### src/rtl/axis_width_packer_pkg.sv
// ----------------------------------------------------------------------------
// axis_width_packer_pkg
// Purpose : shared helpers for the AXI-Stream width packer. They map a beat
//           index to its output lane and build the per-lane keep mask of a
//           word. Lane order is either LSB-first or MSB-first.
// Contents: MAX_LANES - upper bound on lanes per output word
//           lane_index - beat index -> lane position
//           keep_mask  - lanes 0..count set, mirrored when msb_first
// ----------------------------------------------------------------------------
package axis_width_packer_pkg;

    localparam int MAX_LANES = 64;

    // The MSB-first mapping mirrors the lane order. A mirror is its own
    // inverse, so this function also maps a lane back to its beat index.
    function automatic int lane_index(input int count, input int n_lanes, input bit msb_first);
        if (msb_first) begin
            return n_lanes - 1 - count;
        end
        return count;
    endfunction

    // A lane is marked valid when the beat that maps onto it arrived at or
    // before beat 'count'. Lanes beyond n_lanes stay clear, so the caller can
    // truncate the result to its own lane count.
    function automatic logic [MAX_LANES-1:0] keep_mask(input int count, input int n_lanes, input bit msb_first);
        logic [MAX_LANES-1:0] mask;
        mask = '0;
        for (int p = 0; p < MAX_LANES; p++) begin
            if (p < n_lanes) begin
                if (lane_index(p, n_lanes, msb_first) <= count) begin
                    mask[p] = 1'b1;
                end
            end
        end
        return mask;
    endfunction

endpackage

### src/rtl/axis_width_packer_if.sv
// ----------------------------------------------------------------------------
// axis_width_packer_if
// Purpose : a minimal AXI-Stream style bundle. The packer uses it twice: once
//           for the narrow pixel input and once for the wide chunk output.
// Signals : tvalid/tready - handshake
//           tdata [DATA_W] - payload
//           tkeep [KEEP_W] - per-lane valid mask (unused on the input side)
//           tlast          - end of packet
// Modports: master drives the payload, slave drives tready.
// ----------------------------------------------------------------------------
interface axis_width_packer_if
    import axis_width_packer_pkg::*;
#(
    parameter int DATA_W = 16,
    parameter int KEEP_W = 1
);

    logic              tvalid;
    logic              tready;
    logic [DATA_W-1:0] tdata;
    logic [KEEP_W-1:0] tkeep;
    logic              tlast;

    modport master (output tvalid, output tdata, output tkeep, output tlast, input tready);
    modport slave  (input tvalid, input tdata, input tkeep, input tlast, output tready);

endinterface

### src/rtl/axis_width_packer.sv
// ----------------------------------------------------------------------------
// axis_width_packer
// Purpose : upsizer. It packs IN_W-bit beats into OUT_W-bit words, with a
//           per-lane keep mask, optional zero padding of partial words and
//           selectable lane order. Under steady drain it takes one beat per
//           cycle with no bubbles.
// Ports   : clk, rst      - clock and synchronous active-high reset
//           pixel (slave) - IN_W-bit input beats; tlast closes a packet
//           chunk (master)- OUT_W-bit words with N_LANES-bit tkeep and tlast
// ----------------------------------------------------------------------------
module axis_width_packer
    import axis_width_packer_pkg::*;
#(
    parameter int IN_W      = 16,
    parameter int OUT_W     = 128,
    parameter bit ZERO_PAD  = 1'b1,
    parameter bit MSB_FIRST = 1'b0
) (
    input  logic                clk,
    input  logic                rst,
    axis_width_packer_if.slave  pixel,
    axis_width_packer_if.master chunk
);

    localparam int N_LANES = OUT_W / IN_W;
    localparam int CNT_W   = (N_LANES > 1) ? $clog2(N_LANES) : 1;

    // Reject widths that cannot be split into at least two whole lanes.
    generate
        if (((OUT_W % IN_W) != 0) || (N_LANES < 2) || (N_LANES > MAX_LANES)) begin : g_bad_widths
            $error("axis_width_packer: OUT_W must be a multiple of IN_W with 2..%0d lanes", MAX_LANES);
        end
    endgenerate

    logic [CNT_W-1:0]   count_q, count_d;
    logic [OUT_W-1:0]   acc_q, acc_d;
    logic [OUT_W-1:0]   out_data_q, out_data_d;
    logic [N_LANES-1:0] out_keep_q, out_keep_d;
    logic               out_last_q, out_last_d;
    logic               out_valid_q, out_valid_d;

    logic               completes;
    logic               pixel_ready;
    logic               accept;
    int                 lane;
    logic [OUT_W-1:0]   merged;

    // Next-state logic. A beat that completes a word can only enter when the
    // output register is free or is draining on this same edge. That rule
    // makes a separate skid buffer unnecessary. Non-completing beats only
    // touch the accumulator, so they are always accepted. The accumulator is
    // written by lane index and never shifted. With zero padding it is
    // cleared after each word, which leaves the unfilled lanes of the next
    // partial word at zero.
    always_comb begin
        count_d     = count_q;
        acc_d       = acc_q;
        out_data_d  = out_data_q;
        out_keep_d  = out_keep_q;
        out_last_d  = out_last_q;
        out_valid_d = out_valid_q;

        completes   = pixel.tlast || (count_q == CNT_W'(N_LANES - 1));
        pixel_ready = !completes || !out_valid_q || chunk.tready;
        accept      = pixel.tvalid && pixel_ready;
        lane        = lane_index(int'(32'(count_q)), N_LANES, MSB_FIRST);

        merged = acc_q;
        for (int l = 0; l < N_LANES; l++) begin
            if (l == lane) begin
                merged[l*IN_W +: IN_W] = pixel.tdata;
            end
        end

        if (out_valid_q && chunk.tready) begin
            out_valid_d = 1'b0;
        end

        if (accept) begin
            if (completes) begin
                out_data_d  = merged;
                out_keep_d  = N_LANES'(keep_mask(int'(32'(count_q)), N_LANES, MSB_FIRST));
                out_last_d  = pixel.tlast;
                out_valid_d = 1'b1;
                count_d     = '0;
                acc_d       = ZERO_PAD ? '0 : merged;
            end else begin
                acc_d   = merged;
                count_d = count_q + 1'b1;
            end
        end
    end

    // State register. Reset throws away any partial word and any word held
    // for the downstream side.
    always_ff @(posedge clk) begin
        if (rst) begin
            count_q     <= '0;
            acc_q       <= '0;
            out_data_q  <= '0;
            out_keep_q  <= '0;
            out_last_q  <= 1'b0;
            out_valid_q <= 1'b0;
        end else begin
            count_q     <= count_d;
            acc_q       <= acc_d;
            out_data_q  <= out_data_d;
            out_keep_q  <= out_keep_d;
            out_last_q  <= out_last_d;
            out_valid_q <= out_valid_d;
        end
    end

    assign pixel.tready = pixel_ready;
    assign chunk.tvalid = out_valid_q;
    assign chunk.tdata  = out_data_q;
    assign chunk.tkeep  = out_keep_q;
    assign chunk.tlast  = out_last_q;

endmodule

### src/flat_wrapper.sv
// flat-port wrapper written by rule: the top's interface ports become plain ports
module axis_width_packer_flat import axis_width_packer_pkg::*;
#(
    parameter int IN_W      = 16,
    parameter int OUT_W     = 128,
    parameter bit ZERO_PAD  = 1'b1,
    parameter bit MSB_FIRST = 1'b0
)
  (clk, rst, pixel_tvalid, pixel_tdata, pixel_tkeep, pixel_tlast, pixel_tready, chunk_tvalid, chunk_tdata, chunk_tkeep, chunk_tlast, chunk_tready);
  axis_width_packer_if #(.DATA_W(16), .KEEP_W(1)) pixel_i ();
  axis_width_packer_if #(.DATA_W(128), .KEEP_W(8)) chunk_i ();
  input  logic clk;
  input  logic rst;
  input wire logic [$bits(pixel_i.tvalid)-1:0] pixel_tvalid;
  input wire logic [$bits(pixel_i.tdata)-1:0] pixel_tdata;
  input wire logic [$bits(pixel_i.tkeep)-1:0] pixel_tkeep;
  input wire logic [$bits(pixel_i.tlast)-1:0] pixel_tlast;
  output wire logic [$bits(pixel_i.tready)-1:0] pixel_tready;
  output wire logic [$bits(chunk_i.tvalid)-1:0] chunk_tvalid;
  output wire logic [$bits(chunk_i.tdata)-1:0] chunk_tdata;
  output wire logic [$bits(chunk_i.tkeep)-1:0] chunk_tkeep;
  output wire logic [$bits(chunk_i.tlast)-1:0] chunk_tlast;
  input wire logic [$bits(chunk_i.tready)-1:0] chunk_tready;
  assign pixel_i.tvalid = pixel_tvalid;
  assign pixel_i.tdata = pixel_tdata;
  assign pixel_i.tkeep = pixel_tkeep;
  assign pixel_i.tlast = pixel_tlast;
  assign pixel_tready = pixel_i.tready;
  assign chunk_tvalid = chunk_i.tvalid;
  assign chunk_tdata = chunk_i.tdata;
  assign chunk_tkeep = chunk_i.tkeep;
  assign chunk_tlast = chunk_i.tlast;
  assign chunk_i.tready = chunk_tready;
  axis_width_packer #(.IN_W(IN_W), .OUT_W(OUT_W), .ZERO_PAD(ZERO_PAD), .MSB_FIRST(MSB_FIRST)) u_core (.clk(clk), .rst(rst), .pixel(pixel_i), .chunk(chunk_i));
endmodule
### config.mk
export PLATFORM = asap7
export DESIGN_NAME = axis_width_packer_flat
export DESIGN_NICKNAME = d
export VERILOG_FILES = /design/src/rtl/axis_width_packer_pkg.sv /design/src/rtl/axis_width_packer_if.sv /design/src/rtl/axis_width_packer.sv /design/src/flat_wrapper.sv
export SDC_FILE = /design/constraint.sdc
export NUM_CORES = 1
export LEC_CHECK = 0
export BUFFER_PORTS_ARGS = -buffer_cell BUFx2_ASAP7_75t_R
export CORE_MARGIN = 1
export CORE_UTILIZATION = 50
export CORNER = TC
export CTS_BUF_LIST = BUFx2_ASAP7_75t_R
export CTS_CLUSTER_DIAMETER = 30
export DETAILED_ROUTE_END_ITERATION = 7
export GPL_ROUTABILITY_DRIVEN = 0
export PLACE_DENSITY_LB_ADDON = 0.12
export SLEW_MARGIN = 20
export SYNTH_ARGS = -nofsm -noshare
export SYNTH_HDL_FRONTEND = slang
export SYNTH_SLANG_ARGS = --single-unit
### constraint.sdc
# times in ps, capacitances in fF
create_clock -name clk -period 250 [get_ports clk]
set_clock_uncertainty 15 [all_clocks]
set_input_delay 37.5 -clock clk [delete_from_list [all_inputs] [get_ports clk]]
set_output_delay 37.5 -clock clk [all_outputs]
set_load 5 [all_outputs]
## Yosys cells after proc, flatten, opt, wreduce, memory -nomap -nowiden

Cells that the tools add are included.

- Register bits after elaboration: 269
- Latch bits: 0
- RAM bits: 0
- ROM bits: 0
- Input port bits: 22
- Output and inout port bits: 139
- Memories: 0

- $add $sub $neg: 1
- $mul: 0
- Divide/modulo/power cells: 0
- $lt $le $gt $ge: 7
- Eq/ne operators: 8
- Shift operators: 0
- Multiplexer cells: 20
- Bitwise logic cells: 0
- Reduce and logical (&&, ||, !) cells: 9

Operator list:

| operator | count |
|---|---|
| two-way mux 128 bit | 1 |
| two-way mux 16 bit | 8 |
| equality test 3 bit, first input constant | 4 |
| less-or-equal comparator 3 bit, first input constant | 4 |
| two-way mux 1 bit | 10 |
| equality test 2 x 3 -> 1 bit, first input constant | 2 |
| less-or-equal comparator 2 x 3 -> 1 bit, first input constant | 2 |
| adder 3 x 1 -> 3 bit, second input constant | 1 |
| equality test 1 x 3 -> 1 bit, first input constant | 1 |
| equality test 3 bit, second input constant | 1 |
| less-or-equal comparator 1 x 3 -> 1 bit, first input constant | 1 |
| logical NOT 3 bit | 1 |
| logical OR 1 bit | 3 |
| two-way mux 3 bit | 1 |
| logical AND 1 bit | 2 |
| logical NOT 1 bit | 2 |
| AND reduction 2 bit | 1 |

## Logic depth before layout (Yosys ltp)

Gate-level depths: netlist (run 1).

- Depth in word-level cells: 7
- Depth in mapped cells: 8

## Least setup slack after synthesis (run 1)

No wires, ideal clock.

- Path type: reg-to-reg
- Start: reg u_core.count_q[0]
- End: reg u_core.acc_q[10]
- Setup time: 21.5 ps
- Data arrival time: 242.7 ps
- Data required time: 213.5 ps
- Path slack: -29.2 ps
- Cell stages (with the launch flop): 8
- Clock period less this slack: 279.2 ps
- Cell sequence: DFFHQNx1 BUFx6f NOR3x2 BUFx6f OR4x2 BUFx6f AO21x1 AOI21x1

- Longest elaborated chain between the ends: 6

Ends and longest elaborated chain:

| item | RTL line | text |
|---|---|---|
| from (decl) | axis_width_packer.sv:35 | `logic [CNT_W-1:0] count_q, count_d;` |
| from (signal assigned) | axis_width_packer.sv:105 | `count_q <= count_d;` |
| equality test 3 bit | axis_width_packer.sv:63 | `completes = pixel.tlast \|\| (count_q == CNT_W'(N_LANES - 1));` |
| logical OR 1 bit | axis_width_packer.sv:63 |  |
| logical NOT 1 bit | axis_width_packer.sv:64 | `pixel_ready = !completes \|\| !out_valid_q \|\| chunk.tready;` |
| logical OR 1 bit (2 in series) | axis_width_packer.sv:64 |  |
| logical AND 1 bit | axis_width_packer.sv:65 | `accept = pixel.tvalid && pixel_ready;` |
| to (signal assigned) | axis_width_packer.sv:99 | `acc_q <= '0;` |
| to (signal assigned) | axis_width_packer.sv:106 | `acc_q <= acc_d;` |
| to (decl) | axis_width_packer.sv:36 | `logic [OUT_W-1:0] acc_q, acc_d;` |

Several ways; a longest one is shown, not always the timed one.
A chain may end at the register's enable or synchronous reset.

## Worst setup path after layout (run 1)

- Start: reg u_core.count_q[2]
- End: reg u_core.acc_q[86]

The elaborated chain is that of the path after synthesis.

==> results.ini, run 1 <==
[run_status]
status=finished, violations left
violations=negative setup slack

[finish]
area_growth_syn_to_layout_pct=32.0
nets=1948
fin_cells=2096
final_cell_mix=BUFx3 (357), DFFHQNx1 (266), INVx1 (202), BUFx2 (152), AOI211x1 (129)
utilization_pct=67.3
fin_area_um2=258
diodes=0
drive_gt1_share_pct=48.1
nFillCells=2017
final_common_cell=BUFx3

[clocking]
cts-root-buf=BUFx2
clockBufferDepth=3
cts_tree=done
clock_latency_ps=105
htreeDepth=2
cts.clk_slew.worst_paths_ps=27
cts_made_buffers=48
numClockSinks=269

[yosys]
synth_fp_nets=1469
yosysWarningCount=1
synth_area_leader_cell=DFFHQNx1
synth_comb_area_leader=compound AO/OA/AOI/OAI gates
synthSimpleGateAreaFrac_pct=15.8
synth-xor-area-share_pct=0
ys_seq_elements=269
synthDistinctLibCells=29
synth_fa_ha_area_share_pct=0
avgSynthCellArea_um2=0.135
synthesis.area_um2=195
synth_area_leaders=DFFHQNx1 (40%), AOI211x1 (12%), OA211x2 (5.0%), INVx1 (4.6%), BUFx2 (4.5%)
async_reset_ff_share_pct=0
synth_compound_area_share_pct=33.5
synth_top_area_share_pct=40.2
ys_seq_area_share_pct=40.2
ys.flop_type=DFFHQNx1
synth_cells=1447

[floorplanning]
rows=72
fp.coreArea_um2=383
io_pins=161
die_w_um=21.8
initial_core_util_pct=51.0
die_h_um=21.8
dieArea_um2=473

[timing]
tightest_slew_ps=136
rsz0062_at_grt=true
post-route-min-period_ps=341
fin_crit_sh_pct=137
layout_setup_ws_ps=-91.4
slew_headroom_pct=57.6
maxSlewViolCount=0
tns_ps=-18689
setup_viol=366
fmax_ghz=2.93
hold_viol=0
holdWs_ps=10.2

[hold_path]
whs_endpoint=u_core.acc_q[77]
min-delay-start=rst
hp-class=in -> reg
worst_hold_path.num_cells=5

[grt]
grt_pass1_wl_um=7730
grt_pass1_vias=13600
grt_usage_pct=12.8
grt_max_degree=42
overflow=0

[placed_design]
numPlacedInstances=1773
hpwl_um=3260
placed_cell_area_um2=218
port_buffers=159
place_worst_setup_slack_ps=-31.5

[pwr]
power_leakage_nw=271
seq_power_share_pct=49.5
ir_drop_uv=3150
clockPowerShare_pct=27.4
p_int_mw=1.91
p_sw_share_pct=30.2
p_comb_share_pct=23.1
powerDensity_nw_per_um2=10600
p_total_mw=2.73
p_switching_mw=0.826

[setup_path]
rr_worst_depth=11
cp.required_ps=322
crit_type=reg -> reg
r2r-end=u_core.acc_q[86]
rrSetupSlack_ps=-91
worst-path-max-fanout=5
cp-end-kind=register
reg2reg_from=u_core.count_q[2]
crit_path_start_kind=register
crit_arrival_ps=414

[drt]
ant_nets=0
drt_iter0_drc=451
viasPerCell=7.61
wl_per_cell_um=2.59
routed_wl_um=5430
drt_first_pass_iters=4
vias=16000
drc=0

[flow_run]
cap_violations=0

cell families (layout without fill, tap and decap cells):
group | after synthesis | after routing
buffers and inverters | 353 | 857
AOI/OAI and AO/OA | 488 | 489
DFF | 269 | 269
and+or+nand+nor | 337 | 337
critical path, stage by stage (launching register included):
cell	delay [ps]
DFFHQNx3	79
NOR3x2	18
BUFx6f	20
BUFx3	17
BUFx6f	15
BUFx6f	14
BUFx6f	14
OA31x2	36
BUFx6f	29
BUFx12f	20
OA21x2	21
OA21x2	20
cells in the mapped netlist (8+ instances only):
master    count
BUFx2       120
AOI211x1    129
AO31x2       33
DFFHQNx1    269
OR3x1        37
OR4x1        66
NAND2x1      53
OR2x2        49
OAI21x1      18
AOI21x1      65
INVx1       207
AND3x1       52
AO32x1       18
AO21x1       70
BUFx6f        8
OA211x2      83
BUFx3        12
NOR2x1       70
OA21x2       69
how the worst max path moves through the flow:
stage	depth (start not counted)	start	endpoint	slack [ps]
after floorplan	7	u_core.count_q[0]	u_core.acc_q[10]	-27
after CTS	5	u_core.count_q[2]	pixel_tready	-82
after global routing	6	u_core.chunk.tvalid	pixel_tready	-96
after global placement	5	u_core.count_q[2]	u_core.chunk.tdata[73]	-29
after detailed placement	5	u_core.count_q[2]	u_core.chunk.tdata[42]	-32
final	11	u_core.count_q[2]	u_core.acc_q[86]	-91
registers in the layout, summed over array words and instances, names as in the netlist:
| name | count |
|---|---|
| u_core.count_q | 3 |
| u_core.chunk.tlast | 1 |
| u_core.chunk.tkeep | 8 |
| u_core.chunk.tdata | 128 |
| u_core.chunk.tvalid | 1 |
| u_core.acc_q | 128 |
repair_timing:
action	CTS	global route
gates cloned	20	11
endpoints found under the hold margin	183	1
setup buffers	22	151
hold buffers	59	1
pin swaps	28	85
resized for setup	138	252
endpoints found under the setup margin	404	407
layout make-up:
class                           count  area [um2]  share of cell area [%]
Clock buffer                       73        5.32                    2.06
Clock inverter                      3       0.175                  0.0679
Inverter                          209        9.42                    3.65
Multi-Input combinational cell    826        98.6                    38.3
Sequential cell                   269        78.5                    30.5
Tap cell                          144        4.20                    1.63
Timing Repair Buffer              572        61.5                    23.9
power groups by stage:
stage	Clock [mW]	Combinational (mW)	Sequential (mW)
floorplan	0	0.337	1.40
global placement	0	0.458	1.41
detailed placement	0	0.458	1.41
CTS	0.752	0.529	1.36
global route	0.797	0.651	1.35
finish	0.748	0.631	1.35
metal layers:
layer / wire (um) / GRT usage, % / up-vias / part of all wire (%)
M2: 2040 / 31.3 / 8648 / 38
M7: 7 / 0.118 / - / 0.13
M3: 2550 / 24.0 / 1126 / 47
M5: 185 / 3.41 / 4 / 3.4
M4: 650 / 4.11 / 198 / 12
M6: 0 / 0 / 4 / 0
M1: - / - / 5977 / -
Power figures use the tool's default switching activity.
==> inputs of run 2 (changes only) <==
- BUFFER_PORTS_ARGS: -buffer_cell BUFx2_ASAP7_75t_R -> default
- DONT_BUFFER_PORTS: default -> 1
==> run 2 against run 1 <==
Net effect:
- the run ends with negative hold slack, max-slew violations, negative setup slack unresolved
- largest cell class unchanged
- via count shrank 4.6%
- sequential share of layout area grew 2.6 points
- setup slack gained 25 ps
==> results.ini, run 2 (synthesized netlist as in run 1, its figures left out) <==
[run_status]
status=finished, violations left  ; unchanged
violations=negative hold slack, max-slew violations, negative setup slack  ; was negative setup slack

[setup_path]
cp.required_ps=314  ; was 322 ps
startpoint=u_core.count_q[2]  ; unchanged
crit_arrival_ps=380  ; was 414 ps
rrSetupSlack_ps=-66  ; was -91 ps
reg2reg_from=u_core.count_q[2]  ; unchanged
crit_type=reg -> reg  ; unchanged
worst-path-max-fanout=15  ; was 5
rr_worst_depth=6  ; was 11
r2r-end=u_core.chunk.tdata[119]  ; was u_core.acc_q[86]
endpoint=u_core.chunk.tdata[119]  ; was u_core.acc_q[86]
crit_path_start_kind=register  ; unchanged
cp-end-kind=register  ; unchanged

[finish]
diodes=0  ; unchanged
drive_gt1_share_pct=48.4  ; was 48.1%
area_growth_syn_to_layout_pct=21.6  ; was 32.0%
nFillCells=1928  ; was 2017
multi_input_area_um2=96.9  ; was 98.6 um2
final_cell_mix=DFFHQNx1 (266), BUFx2 (235), INVx2 (142), AOI211x1 (129), BUFx3 (114)  ; was BUFx3 (357), DFFHQNx1 (266), INVx1 (202), BUFx2 (152), AOI211x1 (129)
regArea_um2=78.5  ; unchanged
nets=1756  ; was 1948
final_common_cell=DFFHQNx1  ; was BUFx3

[floorplanning]
dieArea_um2=473  ; unchanged
io_pins=161  ; unchanged
rows=72  ; unchanged
initial_core_util_pct=51.0  ; unchanged
die_h_um=21.8  ; unchanged
die_w_um=21.8  ; unchanged
fp.coreArea_um2=383  ; unchanged

[placed_design]
hpwl_um=2970  ; was 3260 um
place_worst_setup_slack_ps=-32.5  ; was -31.5 ps
port_buffers=0  ; was 159

[pwr]
seq_power_share_pct=52.1  ; was 49.5%
p_comb_share_pct=18.9  ; was 23.1%
p_sw_share_pct=30.6  ; was 30.2%
power_leakage_nw=234  ; was 271 nW
clockPowerShare_pct=29.0  ; was 27.4%
p_int_mw=1.82  ; was 1.91 mW
powerDensity_nw_per_um2=11000  ; was 10600 nW/um2
ir_drop_uv=3390  ; was 3150 uV
p_switching_mw=0.800  ; was 0.826 mW

[timing]
tightest_slew_ps=327  ; was 136 ps
setup_viol=275  ; was 366
rsz0062_at_grt=true  ; unchanged
fmax_ghz=3.16  ; was 2.93 GHz
post-route-min-period_ps=316  ; was 341 ps
layout_setup_ws_ps=-66.0  ; was -91.4 ps
maxSlewViolCount=16  ; was 0
hold_viol=182  ; was 0
holdWs_ps=-89.1  ; was 10.2 ps
slew_headroom_pct=-2.27  ; was 57.6%
fin_crit_sh_pct=126  ; was 137%

[clocking]
cts-root-buf=BUFx2  ; unchanged
cts_tree=done  ; unchanged
ctsHoldBuffers=164  ; was 59
numClockSinks=269  ; unchanged
clockBufferDepth=3  ; unchanged
htreeDepth=2  ; unchanged
cts.clk_slew.worst_paths_ps=31  ; was 27 ps
cts_made_buffers=48  ; unchanged
clock_latency_ps=107  ; was 105 ps

[drt]
wl_m2_um=2100  ; was 2040 um
routed-wl-m3_um=2530  ; was 2550 um
vias=15200  ; was 16000
viasPerCell=7.99  ; was 7.61
wl_per_cell_um=2.86  ; was 2.59 um
drc=0  ; unchanged
routed_wl_um=5450  ; was 5430 um
drt_iter0_drc=345  ; was 451
wl_m4_um=621  ; was 650 um
ant_nets=0  ; unchanged
drt_first_pass_iters=4  ; unchanged

[grt]
grt_pass1_vias=13800  ; was 13600
grt_usage_pct=13.6  ; was 12.8%
grt_pass1_wl_um=8090  ; was 7730 um
overflow=0  ; unchanged
grt_max_degree=220  ; was 42

[flow_run]
cap_violations=0  ; unchanged

[hold_path]
hp-class=in -> reg  ; unchanged

-- run 2: timing repair --
action	in CTS	in global routing
endpoints found under the setup margin	403	408
hold endpoints to repair	267	199
resized for setup	275	3
setup buffers	84	1
gates cloned	34	2
pin swaps	39	1
-- run 2: layout make-up --
type,count,share of cell area (%)
clock inverters,7,0.172
repair buffers,379,17.3
flip-flops and latches,269,33.1
inverters,209,4.73
well taps,144,1.77
clock buffers,71,2.18
multi-input cells,827,40.8
-- run 2: routing by layer --
layer | share of wire, % | track usage (%)
M2 | 39 | 32.4
M3 | 46 | 26.0
M4 | 11 | 4.37
M5 | 3.6 | 3.66
M6 | 0 | 0
M7 | 0 | 0
-- run 2: power by group through the flow --
stage               clock network, mW  registers [mW]  logic (mW)
floorplan                           0            1.40       0.337
detailed placement                  0            1.41       0.353
finish                          0.759            1.36       0.496
global route                    0.809            1.37       0.510
global placement                    0            1.41       0.354
CTS                             0.760            1.36       0.489
-- run 2: worst min path at each step --
stage | startpoint | endpoint | slack (ps) | depth (start not counted)
finish | rst | u_core.chunk.tdata[50] | -89 | 1
global route | rst | u_core.chunk.tdata[50] | -93 | 1
CTS | rst | u_core.chunk.tdata[50] | -83 | 1
detailed placement | pixel_tlast | u_core.count_q[0] | 33 | 2
global placement | pixel_tlast | u_core.count_q[0] | 33 | 2
floorplan | pixel_tdata[0] | u_core.acc_q[0] | 32 | 2
-- run 2: stage by stage --
stage | total power, mW | cells | setup TNS, ps | area (um2) | util [%]
CTS | 2.61 | 1905 | -13181 | 237 | 62.0
detailed placement | 1.76 | 1545 | -5697 | 200 | 52.1
global placement | 1.76 | 1545 | -5756 | 200 | 52.1
finish | 2.62 | 1906 | -13919 | 237 | 62.0
global route | 2.68 | 1906 | -16710 | 237 | 62.0
floorplan | 1.74 | 1447 | -2981 | 198 | -
-- run 2: critical path: stages, from the launching register on --
cell,delay [ps]
DFFHQNx3,80
BUFx3,29
OR3x1,40
AO21x2,50
BUFx6f,30
BUFx6f,25
AOI211x1,17
